[src/rtl/plc_rx_deframer.sv]
// rtl/plc_rx_deframer.sv - PLC serial receive deframer: sync hunt, payload deserializer, output FIFO.
module plc_rx_deframer #(
  parameter int                    DATA_WIDTH = 8,
  parameter int                    FIFO_DEPTH = 2,
  parameter int                    FRAME_LEN  = 4,
  parameter int                    SYNC_WIDTH = 8,
  parameter logic [SYNC_WIDTH-1:0] SYNC_WORD  = 8'hD3
) (
  input  logic                              clk,
  input  logic                              rst,
  input  logic                              rx_bit,
  input  logic                              rx_valid,
  output logic [DATA_WIDTH-1:0]             out_data,
  output logic                              out_valid,
  input  logic                              out_ready,
  output logic                              frame_active,
  output logic                              frame_done,
  output logic                              overflow,
  output logic [$clog2(FIFO_DEPTH+1)-1:0]   fifo_count
);

  localparam int CW = $clog2(FIFO_DEPTH + 1);
  localparam int PW = (FIFO_DEPTH > 1) ? $clog2(FIFO_DEPTH) : 1;
  localparam int BW = (DATA_WIDTH > 1) ? $clog2(DATA_WIDTH) : 1;
  localparam int WW = (FRAME_LEN > 1) ? $clog2(FRAME_LEN) : 1;

  localparam logic [BW-1:0] BIT_LAST  = BW'(DATA_WIDTH - 1);
  localparam logic [WW-1:0] WORD_LAST = WW'(FRAME_LEN - 1);
  localparam logic [PW-1:0] PTR_LAST  = PW'(FIFO_DEPTH - 1);
  localparam logic [CW-1:0] CNT_FULL  = CW'(FIFO_DEPTH);

  typedef enum logic {HUNT, PAYLOAD} state_t;

  state_t                  state_q, state_d;
  logic [SYNC_WIDTH-1:0]   sync_q, sync_d;
  logic [DATA_WIDTH-1:0]   word_q, word_d;
  logic [BW-1:0]           bit_cnt_q, bit_cnt_d;
  logic [WW-1:0]           word_cnt_q, word_cnt_d;
  logic                    frame_done_q, frame_done_d;
  logic                    overflow_q, overflow_d;
  logic [DATA_WIDTH-1:0]   mem_q [FIFO_DEPTH];
  logic [DATA_WIDTH-1:0]   mem_d [FIFO_DEPTH];
  logic [PW-1:0]           wr_ptr_q, wr_ptr_d;
  logic [PW-1:0]           rd_ptr_q, rd_ptr_d;
  logic [CW-1:0]           count_q, count_d;
  logic [DATA_WIDTH-1:0]   out_data_q, out_data_d;

  logic [SYNC_WIDTH-1:0]   sync_shift;
  logic [DATA_WIDTH-1:0]   word_shift;
  logic                    push, push_ok, pop;
  logic [CW-1:0]           remaining;

  always_comb begin
    state_d      = state_q;
    sync_d       = sync_q;
    word_d       = word_q;
    bit_cnt_d    = bit_cnt_q;
    word_cnt_d   = word_cnt_q;
    frame_done_d = 1'b0;
    push         = 1'b0;
    sync_shift   = {rx_bit, sync_q[SYNC_WIDTH-1:1]};
    word_shift   = {rx_bit, word_q[DATA_WIDTH-1:1]};

    if (rx_valid) begin
      case (state_q)
        HUNT: begin
          // Register is never cleared on mismatch so overlapping syncs are still found.
          sync_d = sync_shift;
          if (sync_shift == SYNC_WORD) begin
            state_d    = PAYLOAD;
            bit_cnt_d  = '0;
            word_cnt_d = '0;
          end
        end
        default: begin
          word_d = word_shift;
          if (bit_cnt_q == BIT_LAST) begin
            bit_cnt_d = '0;
            push      = 1'b1;
            if (word_cnt_q == WORD_LAST) begin
              word_cnt_d   = '0;
              frame_done_d = 1'b1;
              state_d      = HUNT;
              sync_d       = '0;
            end else begin
              word_cnt_d = word_cnt_q + WW'(1);
            end
          end else begin
            bit_cnt_d = bit_cnt_q + BW'(1);
          end
        end
      endcase
    end

    pop        = (count_q != '0) && out_ready;
    push_ok    = push && ((count_q != CNT_FULL) || pop);
    overflow_d = push && !push_ok;

    mem_d    = mem_q;
    wr_ptr_d = wr_ptr_q;
    rd_ptr_d = rd_ptr_q;
    if (push_ok) begin
      mem_d[wr_ptr_q] = word_shift;
      wr_ptr_d        = (wr_ptr_q == PTR_LAST) ? '0 : wr_ptr_q + PW'(1);
    end
    if (pop) begin
      rd_ptr_d = (rd_ptr_q == PTR_LAST) ? '0 : rd_ptr_q + PW'(1);
    end

    case ({push_ok, pop})
      2'b10:   count_d = count_q + CW'(1);
      2'b01:   count_d = count_q - CW'(1);
      default: count_d = count_q;
    endcase

    // Head register: bypass the word being written when it becomes the new head; hold when empty.
    remaining  = count_q - CW'(pop);
    out_data_d = out_data_q;
    if (push_ok && (remaining == '0)) begin
      out_data_d = word_shift;
    end else if (remaining != '0) begin
      out_data_d = mem_q[rd_ptr_d];
    end
  end

  always_ff @(posedge clk or posedge rst) begin
    if (rst) begin
      state_q      <= HUNT;
      sync_q       <= '0;
      word_q       <= '0;
      bit_cnt_q    <= '0;
      word_cnt_q   <= '0;
      frame_done_q <= 1'b0;
      overflow_q   <= 1'b0;
      wr_ptr_q     <= '0;
      rd_ptr_q     <= '0;
      count_q      <= '0;
      out_data_q   <= '0;
      for (int i = 0; i < FIFO_DEPTH; i++) begin
        mem_q[i] <= '0;
      end
    end else begin
      state_q      <= state_d;
      sync_q       <= sync_d;
      word_q       <= word_d;
      bit_cnt_q    <= bit_cnt_d;
      word_cnt_q   <= word_cnt_d;
      frame_done_q <= frame_done_d;
      overflow_q   <= overflow_d;
      wr_ptr_q     <= wr_ptr_d;
      rd_ptr_q     <= rd_ptr_d;
      count_q      <= count_d;
      out_data_q   <= out_data_d;
      for (int i = 0; i < FIFO_DEPTH; i++) begin
        mem_q[i] <= mem_d[i];
      end
    end
  end

  assign out_data     = out_data_q;
  assign out_valid    = (count_q != '0);
  assign frame_active = (state_q == PAYLOAD);
  assign frame_done   = frame_done_q;
  assign overflow     = overflow_q;
  assign fifo_count   = count_q;

endmodule

[config.mk]
export PLATFORM = asap7
export DESIGN_NAME = plc_rx_deframer
export DESIGN_NICKNAME = d
export VERILOG_FILES = /design/src/rtl/plc_rx_deframer.sv
export SDC_FILE = /design/constraint.sdc
export NUM_CORES = 1
export LEC_CHECK = 0
export BUFFER_PORTS_ARGS = -buffer_cell BUFx4_ASAP7_75t_R
export CAP_MARGIN = 10
export CORE_ASPECT_RATIO = 1.1
export CORE_MARGIN = 1
export CORE_UTILIZATION = 55
export CORNER = TC
export CTS_CLUSTER_SIZE = 12
export DETAILED_ROUTE_END_ITERATION = 10
export PLACE_DENSITY = 0.73
export SYNTH_ARGS = -nofsm -noshare
export SYNTH_HDL_FRONTEND = slang
export SYNTH_SLANG_ARGS = --single-unit
[constraint.sdc]
# times in ps, capacitances in fF
create_clock -name clk -period 630 [get_ports clk]
set_input_delay 189 -clock clk [delete_from_list [all_inputs] [get_ports clk]]
set_output_delay 189 -clock clk [all_outputs]
set_load 5 [all_outputs]
# Word-level counts from Yosys, hierarchy flattened
# Cells that the tools add are included.
# totals
word_cells	83
register_bits	52
output_inout_bits	14
in_bits	5
# classes
reduce_logical	17
n_eq_ne	8
order_cmp	3
n_addsub	7
n_mux	33
n_bitwise	2
# op_table
cell	count
8-bit two-way mux	9
16-bit bitwise mux	1
1-bit two-way mux	14
2-bit nonzero test	5
3-bit two-way mux	3
8-bit demux with 1-bit select	1
8-bit equality test, second input constant	1
2-bit two-way mux	4
3-bit AND reduction	2
1-bit logical AND	5
2-bit by 1-bit adder with 2-bit output, second input constant	2
2-bit equality test, second input constant	2
2-bit greater-or-equal comparator, second input constant	2
2-bit by 1-bit != test with 1-bit output, second input constant	2
1-bit inverter with 2-bit output	2
2-bit one-hot mux with 2 select lines	1
2-bit AND reduction	2
3-bit by 1-bit adder with 3-bit output, second input constant	1
3-bit equality test, second input constant	1
1-bit adder, second input constant	2
2-bit by 1-bit equality test with 1-bit output, second input constant	1
2-bit logical NOT	1
2-bit by 1-bit less-than comparator with 1-bit output, second input constant	1
2-bit != test, second input constant	1
other kinds (4)	4

# Depth between registers and ports, before layout
# logic_depth
ltp_word	9
depth_mapped	6
depth_no_buf	5

# Worst setup path before layout
# Ideal clock, no wire load.
# synth_timing
path_kind	register to output
startpoint	register count_q[0] (netlist: fifo_count[0])
endpoint	output out_valid
path_slack_ps	272.4
t_arrival_ps	168.6
path_stages_with_launch	4
n_path_buf	1
path_cell_list	DFFASRHQNx1 AND2x2 INVx2 BUFx3
# synth_between
elab_chain_len	1
# synth_lines
element	line_no	source
start, declared	45	logic [CW-1:0] count_q, count_d;
start signal, assigned	152	count_q <= count_d;
2-bit nonzero test	161	assign out_valid = (count_q != '0);
end, declared	14	output logic out_valid,
# Every way passes these cells.

# Final worst setup path
# layout_timing
startpoint	register state_q (netlist: frame_active)
endpoint	output frame_active
# layout_lines
element	line_no	source
start, declared	34	state_t state_q, state_d;
start signal, assigned	143	state_q <= state_d;
end, declared	16	output logic frame_active,
# No word-level cell between the ends.

==> load_flow_metrics.sql <==
INSERT INTO impl_metrics (metric_group, metric, value, unit) VALUES
('sta', 'finalCritPeriodShare', '79.7', '%'),
('sta', 'period_minus_slack', '502', 'ps'),
('critical_path', 'timing.critical_path.buf_inv', '2', ''),
('layout', 'most-common-layout-cells', 'DFFASRHQNx1_ASAP7_75t_R (50), TIEHIx1_ASAP7_75t_R (50), AND4x1_ASAP7_75t_R (34)', ''),
('sta', 'worst_clock_skew', '6.20', 'ps'),
('die', 'floorplan.initialDensity', '56.1', '%'),
('critical_path', 'timing.reg2reg.setup_slack', '207', 'ps'),
('detailed_routing', 'first_pass_iters', '4', ''),
('clock_network', 'cts_hold_buf', '0', ''),
('grt', 'grt_use_m2', '22.7', '%'),
('sta', 'setup_total_negative_slack', '0', 'ps'),
('sta', 'timing_max_transition_violations_final', '0', ''),
('grt', 'grt_max_degree', '51', ''),
('die', 'io_pins', '19', ''),
('layout', 'fin_nets', '331', ''),
('grt', 'grt_first_pass_wirelength', '1.27', 'mm'),
('detailed_routing', 'viasPerCell', '7.37', ''),
('layout', 'fillCellCount', '369', ''),
('die', 'fp.coreArea', '72.7', 'µm²'),
('layout', 'register_area', '19.0', 'µm²'),
('placement', 'port-buffer-count', '18', ''),
('critical_path', 'regToRegStartpoint', 'frame_active$_DFFE_PP0P_', ''),
('detailed_routing', 'ant_nets', '0', ''),
('critical_path', 'worstPathRequired', '441', 'ps'),
('critical_path', 'crit_family', 'buffers and inverters', ''),
('synth', 'synth_top_area_cell', 'DFFASRHQNx1_ASAP7_75t_R', ''),
('synth', 'synth_seq_cells', '50', ''),
('die', 'floorplan.die.width', '10.2', 'µm'),
('layout', 'antennaDiodeCount', '0', ''),
('critical_path', 'crit_path_start_kind', 'flop', ''),
('placement', 'place.detailed.instances', '385', ''),
('critical_path', 'arrival_time_at_the_worst_endpoint', '313', 'ps'),
('layout', 'multi_input_comb_area', '18.8', 'µm²'),
('sta', 'fmax', '1990', 'MHz'),
('critical_path', 'crit_end', 'frame_active', ''),
('die', 'die_height', '11.0', 'µm'),
('detailed_routing', 'drc_errors', '0', ''),
('synth', 'number_of_distinct_library_cells_after_synthesis', '29', ''),
('pwr', 'p_per_cell_area', '8960', 'nW/µm²'),
('synth', 'synth_seq_area_share', '46.5', '%'),
('die', 'die_area', '113', 'µm²'),
('critical_path', 'critical-path-max-stage-delay', '111', 'ps'),
('detailed_routing', 'routed_wire_length_per_instance', '1.98', 'µm'),
('synth', 'post_synth_instance_area', '40.8', 'µm²'),
('sta', 'hold_slack', '57.2', 'ps'),
('grt', 'gr-usage-m3', '17.1', '%'),
('critical_path', 'rr_worst_depth', '4', ''),
('critical_path', 'critPathCaptureType', 'output port', ''),
('sta', 'max_slew_margin', '28.4', '%'),
('detailed_routing', 'detail_route.iter0.violations', '98', ''),
('grt', 'global_route_congestion_overflow_total', '0', ''),
('clock_network', 'clock_path_buffers', '2', ''),
('sta', 'post-route-worst-setup-slack', '128', 'ps'),
('status', 'run_status', 'completed', ''),
('grt', 'vias_in_the_first_global_route', '2487', ''),
('placement', 'gpl.final_weighted_congestion', '0.565', ''),
('critical_path', 'worstReg2RegEnd', 'wr_ptr_q$_DFFE_PP0P_', ''),
('critical_path', 'crit_chain', 'INVx1 > BUFx4', ''),
('clock_network', 'clkSinkCount', '50', ''),
('sta', 'grt_setup_unrepaired', 'false', ''),
('synth', 'syn_inst', '271', ''),
('critical_path', 'worst_setup_path_startpoint', 'frame_active$_DFFE_PP0P_', ''),
('flow_run', 'max_cap_viol_count', '0', ''),
('clock_network', 'cts_repair_resize_count', '0', ''),
('grt', 'total_routing_resource_utilization_after_global_routing', '8.81', '%'),
('grt', 'global_route.usage.m4', '1.81', '%'),
('clock_network', 'cts_max_level', '2', ''),
('sta', 'finalHoldViolCount', '0', ''),
('critical_path', 'path_depth', '2', ''),
('grt', 'global_route.peak_usage_layer', 'M2', ''),
('clock_network', 'clock_network_latency_to_the_later_pin_of_the_worst_skew_pair', '57', 'ps');
-- state kept, by name, summed over array words and instances, names as in the netlist --
register / count
bit_cnt_q: 3
fifo_count: 2
frame_active: 1
frame_done: 1
mem_q: 16
out_data: 8
overflow: 1
rd_ptr_q: 1
sync_q: 7
word_cnt_q: 2
word_q: 7
wr_ptr_q: 1
-- cell usage after synthesis --
cell,count
BUFx6f_ASAP7_75t_R,3
XNOR2x2_ASAP7_75t_R,2
BUFx3_ASAP7_75t_R,2
NAND2x1_ASAP7_75t_R,12
AND2x2_ASAP7_75t_R,8
AOI22x1_ASAP7_75t_R,1
AO211x2_ASAP7_75t_R,1
NOR2x1_ASAP7_75t_R,2
BUFx2_ASAP7_75t_R,14
AND5x1_ASAP7_75t_R,1
AO21x1_ASAP7_75t_R,4
AND3x1_ASAP7_75t_R,10
AND4x1_ASAP7_75t_R,34
AO221x1_ASAP7_75t_R,1
OR4x1_ASAP7_75t_R,5
INVx1_ASAP7_75t_R,27
INVx2_ASAP7_75t_R,2
AO31x2_ASAP7_75t_R,1
NOR3x1_ASAP7_75t_R,1
AOI21x1_ASAP7_75t_R,23
OR3x1_ASAP7_75t_R,5
OA211x2_ASAP7_75t_R,17
NAND3x1_ASAP7_75t_R,2
OAI22x1_ASAP7_75t_R,8
OA21x2_ASAP7_75t_R,14
OAI21x1_ASAP7_75t_R,6
DFFASRHQNx1_ASAP7_75t_R,50
TIEHIx1_ASAP7_75t_R,1
OR5x1_ASAP7_75t_R,14
-- worst min path at each step --
| stage | startpoint | to | slack, ps | cells past startpoint |
|---|---|---|---|---|
| floorplan | sync_q[1]$_DFFE_PP0P_ | sync_q[1]$_DFFE_PP0P_ | 56 | 1 |
| global placement | sync_q[1]$_DFFE_PP0P_ | sync_q[1]$_DFFE_PP0P_ | 58 | 1 |
| detailed placement | sync_q[1]$_DFFE_PP0P_ | sync_q[1]$_DFFE_PP0P_ | 59 | 1 |
| CTS | sync_q[1]$_DFFE_PP0P_ | sync_q[1]$_DFFE_PP0P_ | 58 | 1 |
| global route | sync_q[1]$_DFFE_PP0P_ | sync_q[1]$_DFFE_PP0P_ | 61 | 1 |
| finish | sync_q[1]$_DFFE_PP0P_ | sync_q[1]$_DFFE_PP0P_ | 57 | 1 |
-- report_power, final --
part           total, mW  internal, mW  switching (mW)
Combinational      0.164        0.0741          0.0896
Clock             0.0406        0.0119          0.0287
Sequential         0.204         0.149          0.0557
Total              0.409         0.235           0.174
-- per-layer routing --
| metal | vias to the layer above | routed length, µm |
|---|---|---|
| M4 | 12 | 67 |
| M1 | 1070 | - |
| M3 | 173 | 395 |
| M7 | - | 0 |
| M2 | 1642 | 305 |
| M5 | 0 | 9 |
| M6 | 0 | 0 |
-- area by class of cell --
type,instances,area share (%)
flip-flops and latches,50,41.5
multi-input cells,172,41.3
tie cells,50,4.79
well taps,66,4.22
repair buffers,18,4.03
inverters,29,2.88
clock buffers,7,1.12
clock inverters,1,0.160
-- worst reg2reg max path, delay by kind of cell, from the launching register on --
family | cells | stage delay (ps)
flip-flops | 1 | 111
buffers and inverters | 1 | 81
AND/OR/NAND/NOR | 3 | 217
-- cell families after synthesis --
family                    Yosys count  share of synthesized area [%]
AOI/OAI and AO/OA                  76                           22.2
xor gates and xnor gates            2                          0.787
and+or+nand+nor                    94                           23.2
DFF                                50                           46.5
buffers and inverters              48                           7.19
other                               1                          0.107
-- stage by stage --
stage	utilization (%)	area, µm²	power, mW
after floorplan	-	42.9	0.343
after global placement	62.0	45.1	0.368
after detailed placement	62.0	45.1	0.371
after CTS	62.8	45.6	0.408
after global routing	62.8	45.6	0.423
final	62.8	45.6	0.409
Power figures use the tool's default switching activity.
